## src/rtl/mem_arbiter_pkg.sv

```systemverilog
// Shared memory-interface types for the cache/memory arbiter: commands,
// tags, blocks and the tag-owner table entry.
package mem_arbiter_pkg;

    localparam int NUM_MEM_TAGS = 16;

    typedef logic [31:0] ADDR;
    typedef logic [63:0] MEM_BLOCK;
    typedef logic [3:0]  MEM_TAG;

    typedef enum logic [1:0] {
        MEM_NONE  = 2'h0,
        MEM_LOAD  = 2'h1,
        MEM_STORE = 2'h2
    } MEM_COMMAND;

    typedef enum logic {
        OWNER_I = 1'b0,
        OWNER_D = 1'b1
    } OWNER_T;

    typedef struct packed {
        logic   valid;
        OWNER_T owner;
    } MEM_OWNER_ENTRY;

endpackage

```

## src/rtl/mem_arbiter_tag_table.sv

```systemverilog
// Tag-owner table: records which cache issued each outstanding load so that
// returning data can be routed back to it.
module mem_tag_table
    import mem_arbiter_pkg::*;
(
    input  logic           clock,
    input  logic           reset,
    input  logic           i_alloc_en,
    input  MEM_TAG         i_alloc_tag,
    input  OWNER_T         i_alloc_owner,
    input  MEM_TAG         i_lookup_tag,
    output MEM_OWNER_ENTRY o_lookup,
    input  logic           i_free_en,
    input  MEM_TAG         i_free_tag
);

    MEM_OWNER_ENTRY r_table [NUM_MEM_TAGS];

    // NOTE: only the valid bits are reset; owner bits are meaningless while
    // invalid, so leaving them unreset keeps the array a plain register file.
    always_ff @(posedge clock) begin
        if (reset) begin
            for (int t = 0; t < NUM_MEM_TAGS; t++) begin
                r_table[t].valid <= 1'b0;
            end
        end else begin
            // NOTE: with non-blocking assignments the later statement wins, so
            // a same-cycle free and allocate of one tag leaves it allocated.
            if (i_free_en) begin
                r_table[i_free_tag].valid <= 1'b0;
            end
            if (i_alloc_en) begin
                r_table[i_alloc_tag] <= '{valid: 1'b1, owner: i_alloc_owner};
            end
        end
    end

    assign o_lookup = r_table[i_lookup_tag];

endmodule

```

## src/rtl/mem_arbiter.sv

```systemverilog
// Single-port memory arbiter between icache and dcache: dcache priority with
// an icache starvation guard, and tag-based routing of returned load data.
module mem_arbiter
    import mem_arbiter_pkg::*;
#(
    parameter int STARVE_LIMIT = 4
) (
    input  logic       clock,
    input  logic       reset,
    input  MEM_COMMAND dcache_command,
    input  ADDR        dcache_addr,
    input  MEM_BLOCK   dcache_data,
    input  MEM_COMMAND icache_command,
    input  ADDR        icache_addr,
    input  MEM_TAG     mem2proc_transaction_tag,
    input  MEM_BLOCK   mem2proc_data,
    input  MEM_TAG     mem2proc_data_tag,
    output MEM_COMMAND proc2mem_command,
    output ADDR        proc2mem_addr,
    output MEM_BLOCK   proc2mem_data,
    output MEM_TAG     Dmem2proc_transaction_tag,
    output MEM_BLOCK   Dmem2proc_data,
    output MEM_TAG     Dmem2proc_data_tag,
    output MEM_TAG     Imem2proc_transaction_tag,
    output MEM_BLOCK   Imem2proc_data,
    output MEM_TAG     Imem2proc_data_tag,
    output logic       protocol_error
);

    localparam int CNT_W = $clog2(STARVE_LIMIT + 1);

    logic [CNT_W-1:0] r_starve_cnt;
    logic             r_protocol_error;

    logic           w_i_req;
    logic           w_d_req;
    logic           w_i_win;
    logic           w_d_win;
    logic           w_mem_accept;
    logic           w_alloc_en;
    logic           w_resp_present;
    logic           w_resp_hit;
    MEM_OWNER_ENTRY w_resp_entry;

    assign w_i_req      = (icache_command != MEM_NONE);
    assign w_d_req      = (dcache_command != MEM_NONE);
    assign w_i_win      = w_i_req && (!w_d_req || (r_starve_cnt == CNT_W'(STARVE_LIMIT)));
    assign w_d_win      = w_d_req && !w_i_win;
    assign w_mem_accept = (mem2proc_transaction_tag != '0);

    // NOTE: every output gets a default before the branches so no latch is inferred.
    always_comb begin
        proc2mem_command          = MEM_NONE;
        proc2mem_addr             = '0;
        proc2mem_data             = '0;
        Imem2proc_transaction_tag = '0;
        Dmem2proc_transaction_tag = '0;
        if (w_i_win) begin
            proc2mem_command          = icache_command;
            proc2mem_addr             = icache_addr;
            Imem2proc_transaction_tag = mem2proc_transaction_tag;
        end else if (w_d_win) begin
            proc2mem_command          = dcache_command;
            proc2mem_addr             = dcache_addr;
            proc2mem_data             = dcache_data;
            Dmem2proc_transaction_tag = mem2proc_transaction_tag;
        end
    end

    // Stores never return data, so only accepted loads claim a tag.
    assign w_alloc_en = (proc2mem_command == MEM_LOAD) && w_mem_accept;

    mem_tag_table u_tag_table (
        .clock         (clock),
        .reset         (reset),
        .i_alloc_en    (w_alloc_en),
        .i_alloc_tag   (mem2proc_transaction_tag),
        .i_alloc_owner (w_i_win ? OWNER_I : OWNER_D),
        .i_lookup_tag  (mem2proc_data_tag),
        .o_lookup      (w_resp_entry),
        .i_free_en     (w_resp_hit),
        .i_free_tag    (mem2proc_data_tag)
    );

    assign w_resp_present = (mem2proc_data_tag != '0);
    assign w_resp_hit     = w_resp_present && w_resp_entry.valid;

    always_comb begin
        Imem2proc_data_tag = '0;
        Imem2proc_data     = '0;
        Dmem2proc_data_tag = '0;
        Dmem2proc_data     = '0;
        if (w_resp_hit && (w_resp_entry.owner == OWNER_I)) begin
            Imem2proc_data_tag = mem2proc_data_tag;
            Imem2proc_data     = mem2proc_data;
        end else if (w_resp_hit) begin
            Dmem2proc_data_tag = mem2proc_data_tag;
            Dmem2proc_data     = mem2proc_data;
        end
    end

    // A rejected icache grant at the limit holds the count, keeping priority.
    always_ff @(posedge clock) begin
        if (reset) begin
            r_starve_cnt     <= '0;
            r_protocol_error <= 1'b0;
        end else begin
            if (!w_i_req || (w_i_win && w_mem_accept)) begin
                r_starve_cnt <= '0;
            end else if (r_starve_cnt != CNT_W'(STARVE_LIMIT)) begin
                r_starve_cnt <= r_starve_cnt + CNT_W'(1);
            end
            if (w_resp_present && !w_resp_entry.valid) begin
                r_protocol_error <= 1'b1;
            end
        end
    end

    assign protocol_error = r_protocol_error;

endmodule

```

## config.mk

```make
export PLATFORM = ihp-sg13g2
export DESIGN_NAME = mem_arbiter
export DESIGN_NICKNAME = d
export VERILOG_FILES = /design/src/rtl/mem_arbiter_pkg.sv /design/src/rtl/mem_arbiter_tag_table.sv /design/src/rtl/mem_arbiter.sv
export SDC_FILE = /design/constraint.sdc
export NUM_CORES = 1
export LEC_CHECK = 0
export BUFFER_PORTS_ARGS = -buffer_cell sg13g2_buf_2
export CAP_MARGIN = 20
export CORE_ASPECT_RATIO = 0.8
export CORE_MARGIN = 20
export CORE_UTILIZATION = 30
export DETAILED_ROUTE_END_ITERATION = 16
export GPL_TIMING_DRIVEN = 1
export HOLD_SLACK_MARGIN = 0.03
export PLACE_DENSITY = 0.72
export SLEW_MARGIN = 10
export SYNTH_ARGS = -nofsm -noshare
export SYNTH_HDL_FRONTEND = slang
export SYNTH_HIERARCHICAL = 1
export SYNTH_SLANG_ARGS = --single-unit
export TNS_END_PERCENT = 20
```

## constraint.sdc

```tcl
create_clock -name clock -period 1.35 [get_ports clock]
set_input_delay 0 -clock clock [delete_from_list [all_inputs] [get_ports clock]]
set_output_delay 0 -clock clock [all_outputs]
set_load 0.02 [all_outputs]
```

==> flow_summary_export.csv, run 1 <==
group,metric,value,unit
critical_path,critPathMaxFanout,8,
grt,grt_max_degree,9,
timing,drv_fanout,0,
pwr,p_leak,696,nW
placement,io_buffer_count,448,
cts,holdBufCountCts,0,
pwr,power_density,254,nW/um^2
synthesis,yosysWarnings,4,
placement,place.gp.congestion,0.624,
finish,diodes,0,
grt,antenna_found_initial,0,
die,io_pins,449,
drt,drt-metal2-wl,22.9,mm
synthesis,synth-xor-area-share,0.413,%
timing,setup_ws,-190,ps
timing,fmax,0.649,GHz
synthesis,syn_area_per_cell,12.9,um^2
critical_path,cp-start-kind,"register",
drt,wl_metal4,1.53,mm
cts,clk_pin_slew,30,ps
critical_path,path_cells,"mux4_1 -> nand3_1 -> nand3_1 -> buf_1 -> and2_1 -> nor2b_2 -> buf_8 -> buf_8 -> and2_1 -> buf_2",
synthesis,yosys-top-cells-count,"209 x and2_1, 44 x nor3_1, 41 x a21o_1",
critical_path,worstPathRequired,1350,ps
drt,drc,0,
finish,area_growth,104,%
pwr,ir_drop,3890,uV
cts,cts_tree,"done",
cts,cts_max_level,3,
cts,ctsLongestPathBuffers,2,
timing,skew,3.49,ps
timing,worst_pin_slew,236,ps
synthesis,ys.flop_type,"dfrbpq_1",
drt,metal3_length,13.7,mm
die,die_area,37400,um^2
drt,wl_per_cell,34.6,um
synthesis,synth_area_leaders,"and2_1 27%, dfrbpq_1 25%, a21o_1 7.4%",
grt,overflow,0,
synthesis,synth-compound-area-share,9.85,%
timing,rsz0062_at_grt,"yes",
synthesis,yosys.area.top_type_share,27.0,%
die,fp.dieH,177,um
drt,wl,38.4,mm
finish,nNetsFinal,1314,
run,maxCapViolCount,0,
grt,grt_use_total,12.5,%
critical_path,cp_data_arrival_time,1540,ps
timing,fin_crit,1540,ps
cts,clock_latency,170,ps
grt,grt_pass1_vias,5897,
outcome,status,"finished with violations",
drt,drtPass1Iterations,5,
cts,root_buffer,"buf_8",
drt,postRouteAntennaNets,0,
die,row_count,35,
timing,drv_slew,0,
grt,grt_pass1_wl,50.3,mm
timing,max-slew-margin-rel,90.6,%
drt,vias_per_cell,5.43,
timing,finalCritPeriodShare,114,%
die,fp.dieW,211,um
timing,finalSetupViolations,149,
synthesis,ys_seq_elements,36,
placement,dpl.hpwl,30.9,mm
critical_path,worstSetupEndpointType,"primary output",
finish,drive_gt1_share,50.2,%
synthesis,synth_cell_type_count,32,
outcome,violations,"setup timing",
synthesis,yosysTopAreaCell,"and2_1",
critical_path,slowest_delay,190,ps
critical_path,cpMaxStageDelayCell,"dfrbpq_2",
synthesis,syn_area,7030,um^2
synthesis,seq_area_frac_synth,25.1,%
finish,fin_area,14400,um^2
placement,placed_cell_area,11600,um^2
synthesis,yosys.area_share.simple,45.9,%
drt,highest_layer,"Metal5",
die,n_tap_cell,0,
die,start_util,31.1,%
drt,via_count,6024,
timing,finalHoldViolations,0,
synthesis,synth_comb_area_leader,"simple AND/OR/NAND/NOR gates",
pwr,finalPower,3.66,mW
worst_hold_path,hold_path.class,"in -> reg",
die,core,22600,um^2
timing,tns,-16240,ps
critical_path,worst-path-buf-inv,4,
drt,drt_iter0_markers,410,
cts,cts_buffers,9,
cts,cts.sinks,36,
synthesis,syn_inst,546,
critical_path,crit_family,"simple AND/OR/NAND/NOR gates",
synthesis,muxShareOfSynthArea,8.46,%
critical_path,worstSetupPathType,"reg -> out",
synthesis,synth_most_common_cell,"and2_1",
==> final timing paths <==
check	from	endpoint	slack, ps	cells past startpoint
max	u_tag_table/r_table[15][1]	Dmem2proc_data[37]	-190	10
min	reset	r_starve_cnt[2]	50	2
max reg2reg	u_tag_table/r_table[15][1]	u_tag_table/r_table[3][1]	-90	9
min reg2reg	protocol_error	protocol_error	300	2
==> final cells by class <==
cell class / count / area (um^2)
fillers: 1143 / 8230
repair buffers: 559 / 7270
multi-input cells: 431 / 4650
flip-flops and latches: 36 / 1770
tie cells: 36 / 261
clock buffers: 9 / 212
inverters: 35 / 191
clock inverters: 4 / 21.8
==> layer usage <==
metal,vias to the layer above,track usage [%]
Metal4,8,0.469
Metal5,-,0.380
Metal2,2933,34.2
Metal3,178,17.1
Metal1,2905,-
==> cells in the final DEF, fill, tap and decap left out, drive strengths merged <==
cell,instances
nand3b,2
or4,4
dfrbpq,36
xnor2,2
nor4,9
nand4,2
o21ai,11
or3,4
mux4,8
buf,568
and2,209
mux2,16
nor3,44
nor2b,17
a21oi,5
tiehi,36
a21o,41
nor2,18
nand2,7
nand3,11
nand2b,16
inv,39
or2,3
a22oi,2
==> metrics by stage <==
step	cells	hold WS (ps)	worst slack [ps]	util, %
2_1_floorplan	580	55.9	77.3	-
3_3_place_gp	1080	210	-9.69	51.5
3_5_place_dp	1080	209	-35.3	51.5
4_1_cts	1108	52.2	-63.7	59.6
5_1_grt	1110	53.9	-289	63.6
6_report	1110	53.8	-190	63.6
==> repair_timing <==
item / in CTS / in global routing
resized for setup: 130 / 99
pin swaps: 73 / 33
setup buffers: 15 / 5
endpoints found under the setup margin: 224 / 253
cloned: 0 / 0
==> where the power goes <==
group          internal (mW)  switching [mW]
combinational          0.620           0.576
sequential              1.60          0.0450
clock                  0.498           0.316
total                   2.72           0.937
==> sequential cells by signal, summed over array words and instances, names as in the netlist <==
| name | cells |
|---|---|
| r_starve_cnt | 3 |
| protocol_error | 1 |
| u_tag_table/r_table | 32 |
==> cell families (layout without fill, tap and decap cells) <==
group	after synthesis	count (layout)
AND/OR/NAND/NOR	346	346
buffers and inverters	77	607
AO/OA/AOI/OAI	59	59
flip-flops	36	36
multiplexers	24	24
other	2	36
XOR/XNOR	2	2
Note: power is estimated with default switching activity, not from simulation.
==> inputs of run 2 (changes only) <==
Settings changed: BUFFER_PORTS_ARGS -buffer_cell sg13g2_buf_2 to -buffer_cell sg13g2_buf_4, SETUP_SLACK_MARGIN from default to 0.05.
==> flow_summary_export.csv, run 2 (synthesized netlist as in run 1, its figures left out) <==
group,metric,value,unit
finish,multi_input_area,4630,um^2
critical_path,cp-start-kind,"register",
finish,most-common-layout-cells,"417 x buf_4, 197 x and2_1, 75 x buf_8, 43 x buf_1, 41 x a21o_1",
finish,largest_reg_flops,32,
drt,wl,37.9,mm
worst_hold_path,min_from,"mem2proc_transaction_tag[0]",
finish,diodes,0,
die,core,22600,um^2
timing,worst_pin_slew,238,ps
pwr,p_leak,625,nW
timing,fin_crit,1420,ps
critical_path,regToRegSetupSlack,-20,ps
grt,grt_use_total,12.8,%
grt,grt_pass1_vias,6027,
finish,drive_gt1_share,50.2,%
timing,drv_slew,0,
grt,grt_pass1_wl,51.7,mm
finish,final_util,69.0,%
drt,vias_per_cell,5.18,
drt,via_count,5726,
finish,area_growth,122,%
critical_path,crit_path_start,"u_tag_table/r_table[1][1]",
cts,root_buffer,"buf_8",
cts,cts_buffers,9,
critical_path,worstSetupPathType,"reg -> out",
cts,ctsLongestPathBuffers,2,
grt,grt_max_degree,9,
timing,max-slew-margin-rel,90.5,%
timing,rsz0062_at_grt,"yes",
drt,drtPass1Iterations,4,
drt,drt_iter0_markers,314,
die,die_area,37400,um^2
cts,clk_pin_slew,30,ps
finish,fin_area,15600,um^2
die,fp.dieW,211,um
critical_path,critPathMaxFanout,8,
critical_path,worstSetupEndpointType,"primary output",
cts,cts.sinks,36,
drt,wl_per_cell,34.3,um
drt,drc,0,
finish,regMostFlops,"u_tag_table/r_table",
worst_hold_path,hold_path.class,"in -> reg",
grt,antenna_found_initial,0,
timing,skew,1.83,ps
finish,fillCellCount,1140,
outcome,violations,"setup timing",
critical_path,timing.rr.start,"u_tag_table/r_table[1][1]",
timing,finalSetupViolations,130,
critical_path,reg2reg_depth,12,
die,start_util,31.1,%
die,fp.dieH,177,um
timing,tns,-5740,ps
outcome,status,"finished with violations",
timing,finalCritPeriodShare,105,%
pwr,ir_drop,17600,uV
worst_hold_path,holdPathStages,3,
timing,fmax,0.703,GHz
die,n_tap_cell,0,
pwr,power_density,250,nW/um^2
placement,place.gp.congestion,0.652,
cts,clock_latency,170,ps
cts,cts_max_level,3,
placement,place_ws,-43.8,ps
placement,dpl.hpwl,33.6,mm
drt,postRouteAntennaNets,0,
grt,overflow,0,
cts,cts_tree,"done",
timing,drv_fanout,0,
die,io_pins,449,
timing,setup_ws,-72.0,ps
critical_path,worstPathRequired,1350,ps
timing,finalHoldViolations,0,
finish,seqCellArea,1770,um^2
placement,placed_cell_area,14200,um^2
placement,io_buffer_count,448,
run,maxCapViolCount,0,
die,row_count,35,
finish,nNetsFinal,1310,
critical_path,cp_data_arrival_time,1420,ps
finish,mostFrequentLayoutCell,"buf_4",
[run 2: cell count changes in the layout (fill, tap and decap cells not counted), moves of 2 or more]
cell / before / now
and2_2: 27 / 12
buf_2: 356 / 19
buf_4: 6 / 417
nor3_1: 41 / 39
and2_1: 182 / 197
buf_16: 14 / 9
buf_1: 61 / 43
buf_8: 131 / 75
nor3_2: 3 / 5
[run 2: report_power, final]
part	switching, mW	internal [mW]
clock	0.299	0.497
sequential	0.0393	1.60
combinational	0.587	0.874
[run 2: critical path: stages (launching register included)]
cell      delay, ps
dfrbpq_1        180
mux4_1          180
a22oi_1          70
nand3_1          90
nor2b_2         140
nor2b_2         160
buf_8           120
buf_2            90
and2_1          100
buf_4           110
[run 2: final timing paths]
check | end
worst min register to register | protocol_error
worst max register to register | protocol_error
worst min-delay path | u_tag_table/r_table[10][1]
worst max-delay path | Imem2proc_data[62]
[run 2: area by class of cell]
| type | instances | share of cell area [%] |
|---|---|---|
| Tie cell | 36 | 1.67 |
| Clock buffer | 9 | 1.36 |
| Inverter | 35 | 1.22 |
| Clock inverter | 4 | 0.140 |
| Multi-Input combinational cell | 431 | 29.7 |
| Sequential cell | 36 | 11.3 |
| Timing Repair Buffer | 555 | 54.6 |
[run 2: layer usage]
layer / vias to the layer above / track usage (%) / routed length [um]
Metal1: 2900 / - / -
Metal2: 2720 / 35.1 / 23200
Metal3: 92 / 17.3 / 13400
Metal4: 14 / 0.674 / 880
Metal5: - / 0.546 / 425
[run 2: what timing repair did]
item                       in CTS  in global routing
hold endpoints to repair        2                  0
pin swaps                      12                 37
setup endpoints to repair     216                243
hold buffers                    1                  0
cloned                          0                  0
gates resized for setup        57                 85
setup buffers                  14                  3
[run 2: per-stage QoR]
stage / instances / total power [mW] / hold slack (ps)
2_1_floorplan: 580 / 2.18 / 55.9
3_3_place_gp: 1076 / 2.98 / 179
3_5_place_dp: 1076 / 2.99 / 172
4_1_cts: 1104 / 3.82 / 87.4
5_1_grt: 1106 / 4.04 / 91.2
6_report: 1106 / 3.90 / 102
==> inputs of run 3 (changes only) <==
Settings changed: CORE_MARGIN 20 to default, REMOVE_ABC_BUFFERS from default to 1.
==> flow_summary_export.csv, run 3 (synthesized netlist as in run 1, its figures left out) <==
group,metric,value,unit
outcome,status,"finished with violations",
outcome,violations,"setup timing",
worst_hold_path,holdPathEnd,"u_tag_table/r_table[10][1]",
finish,regMostFlops,"u_tag_table/r_table",
finish,drive_gt1_share,50.0,%
finish,mostFrequentLayoutCell,"buf_4",
finish,seqCellArea,1780,um^2
critical_path,critPathMaxFanout,8,
drt,drc,0,
finish,diodes,0,
timing,max-slew-margin-rel,87.5,%
timing,skew,3.39,ps
placement,placed_cell_area,14100,um^2
critical_path,cp-start-kind,"register",
finish,most-common-layout-cells,"380 x buf_4, 201 x and2_1, 103 x buf_8, 44 x buf_1, 41 x a21o_1",
cts,cts.sinks,36,
critical_path,reg2reg_depth,10,
grt,overflow,0,
critical_path,cp.depth,10,
timing,finalCritPeriodShare,106,%
critical_path,worst-path-buf-inv,4,
critical_path,cpMaxStageDelayCell,"dfrbpq_2",
drt,postRouteAntennaNets,0,
pwr,p_sw_share,23.8,%
pwr,p_comb_share,36.2,%
critical_path,crit_top_cell,"buf_8",
cts,clock_latency,170,ps
die,fp.dieH,172,um
pwr,ir_drop,8570,uV
drt,wl,37.4,mm
run,maxCapViolCount,0,
worst_hold_path,holdPathStages,3,
die,die_area,35500,um^2
drt,drt_iter0_markers,213,
drt,via_count,5517,
grt,grt_pass1_vias,5822,
cts,cts_buffers,9,
critical_path,path_cells,"mux4_1 -> a22oi_1 -> nand3_1 -> and2_1 -> nor2b_2 -> buf_8 -> buf_8 -> buf_8 -> and2_1 -> buf_4",
drt,wl_metal4,663,um
timing,fmax,0.700,GHz
critical_path,crit_family,"simple AND/OR/NAND/NOR gates",
die,fp.dieW,206,um
cts,clk_pin_slew,30,ps
grt,antenna_found_initial,0,
placement,place_ws,7.13,ps
timing,worst_pin_slew,313,ps
finish,multi_input_area,4640,um^2
timing,rsz0062_at_grt,"yes",
pwr,power.switching,0.912,mW
critical_path,worstPathRequired,1350,ps
critical_path,worstSetupPathType,"reg -> out",
critical_path,slowest_delay,190,ps
timing,drv_fanout,0,
cts,cts_max_level,3,
worst_hold_path,hold_path.class,"in -> reg",
critical_path,timing.rr.start,"u_tag_table/r_table[14][1]",
finish,fin_area,15500,um^2
timing,finalSetupViolations,107,
die,n_tap_cell,0,
pwr,internal-power,2.93,mW
drt,vias_per_cell,5.04,
die,start_util,31.1,%
pwr,p_leak,652,nW
critical_path,regToRegSetupSlack,-30,ps
critical_path,cp_data_arrival_time,1430,ps
timing,drv_slew,0,
grt,grt_pass1_wl,49.1,mm
die,io_pins,449,
cts,cts_tree,"done",
finish,largest_reg_flops,32,
finish,fillCellCount,1050,
finish,final_util,68.8,%
die,core,22600,um^2
pwr,clockPowerShare,20.6,%
pwr,power_density,247,nW/um^2
critical_path,rr_endpoint,"u_tag_table/r_table[3][1]",
timing,fin_crit,1430,ps
critical_path,worstSetupEndpointType,"primary output",
grt,grt_use_total,12.9,%
placement,io_buffer_count,448,
finish,area_growth,121,%
placement,dpl.hpwl,32.2,mm
pwr,power_frac_seq,43.1,%
drt,wl_per_cell,34.1,um
die,row_count,35,
cts,root_buffer,"buf_8",
timing,finalHoldViolations,0,
drt,drt-metal2-wl,15.1,mm
drt,metal3_length,21.6,mm
cts,ctsLongestPathBuffers,2,
grt,grt_max_degree,9,
timing,setup_ws,-78.8,ps
finish,nNetsFinal,1299,
worst_hold_path,min_from,"mem2proc_transaction_tag[0]",
drt,drtPass1Iterations,6,
placement,place.gp.congestion,0.758,
==> run 3: power by group through the flow <==
| stage | Sequential [mW] | Combinational (mW) | Clock, mW |
|---|---|---|---|
| after floorplan | 1.64 | 0.496 | 0 |
| after global placement | 1.66 | 1.30 | 0 |
| after CTS | 1.65 | 1.33 | 0.812 |
| after global routing | 1.67 | 1.48 | 0.860 |
| after detailed placement | 1.66 | 1.31 | 0 |
| final | 1.66 | 1.39 | 0.793 |
==> run 3: worst reg2reg max path, stage by stage, from the launching register on <==
cell and delay (ps):
dfrbpq_1 190, mux4_1 170, nand3_1 70, nand3_1 80, nor2b_2 120, buf_1 70
buf_2 70, buf_1 70, nand2b_2 120, nor4_1 200, o21ai_1 90
==> run 3: worst max path at each step <==
stage,from,endpoint,slack [ps]
finish,u_tag_table/r_table[13][1],Dmem2proc_data[37],-80
global route,u_tag_table/r_table[5][0],Dmem2proc_data[37],-160
CTS,u_tag_table/r_table[13][1],Dmem2proc_data[26],-60
detailed placement,mem2proc_data_tag[0],Imem2proc_data[9],7
global placement,mem2proc_data_tag[0],Imem2proc_data[47],40
floorplan,icache_command[0],proc2mem_addr[0],-1540
==> run 3: per-layer routing <==
metal	up-vias	global-route usage (%)	part of all wire (%)
Metal3	107	26.6	58
Metal4	0	0.179	1.8
Metal2	2542	24.3	40
Metal1	2868	-	-
Metal5	-	0	0
==> run 3: area by class of cell <==
cell class,instances,area share (%)
timing repair buffer,544,54.3
multi-input combinational,431,29.9
sequential,36,11.4
tie,36,1.68
clock buffer,9,1.37
inverter,35,1.23
clock inverter,4,0.140
==> run 3: timing repair <==
action,CTS,global route
setup endpoints to repair,193,246
pin swaps,17,75
setup buffers,3,3
gates resized for setup,45,106
hold buffers,1,0
hold endpoints to repair,1,0
==> run 3: per-stage QoR <==
stage / setup TNS, ps / hold slack [ps] / std cells / power [mW]
after CTS: -3950 / 106 / 1092 / 3.80
after global placement: 0 / 178 / 1075 / 2.95
after floorplan: -236410 / 55.9 / 538 / 2.14
after detailed placement: 0 / 181 / 1075 / 2.97
after global routing: -16190 / 94.3 / 1095 / 4.00
final: -4250 / 91.4 / 1095 / 3.84
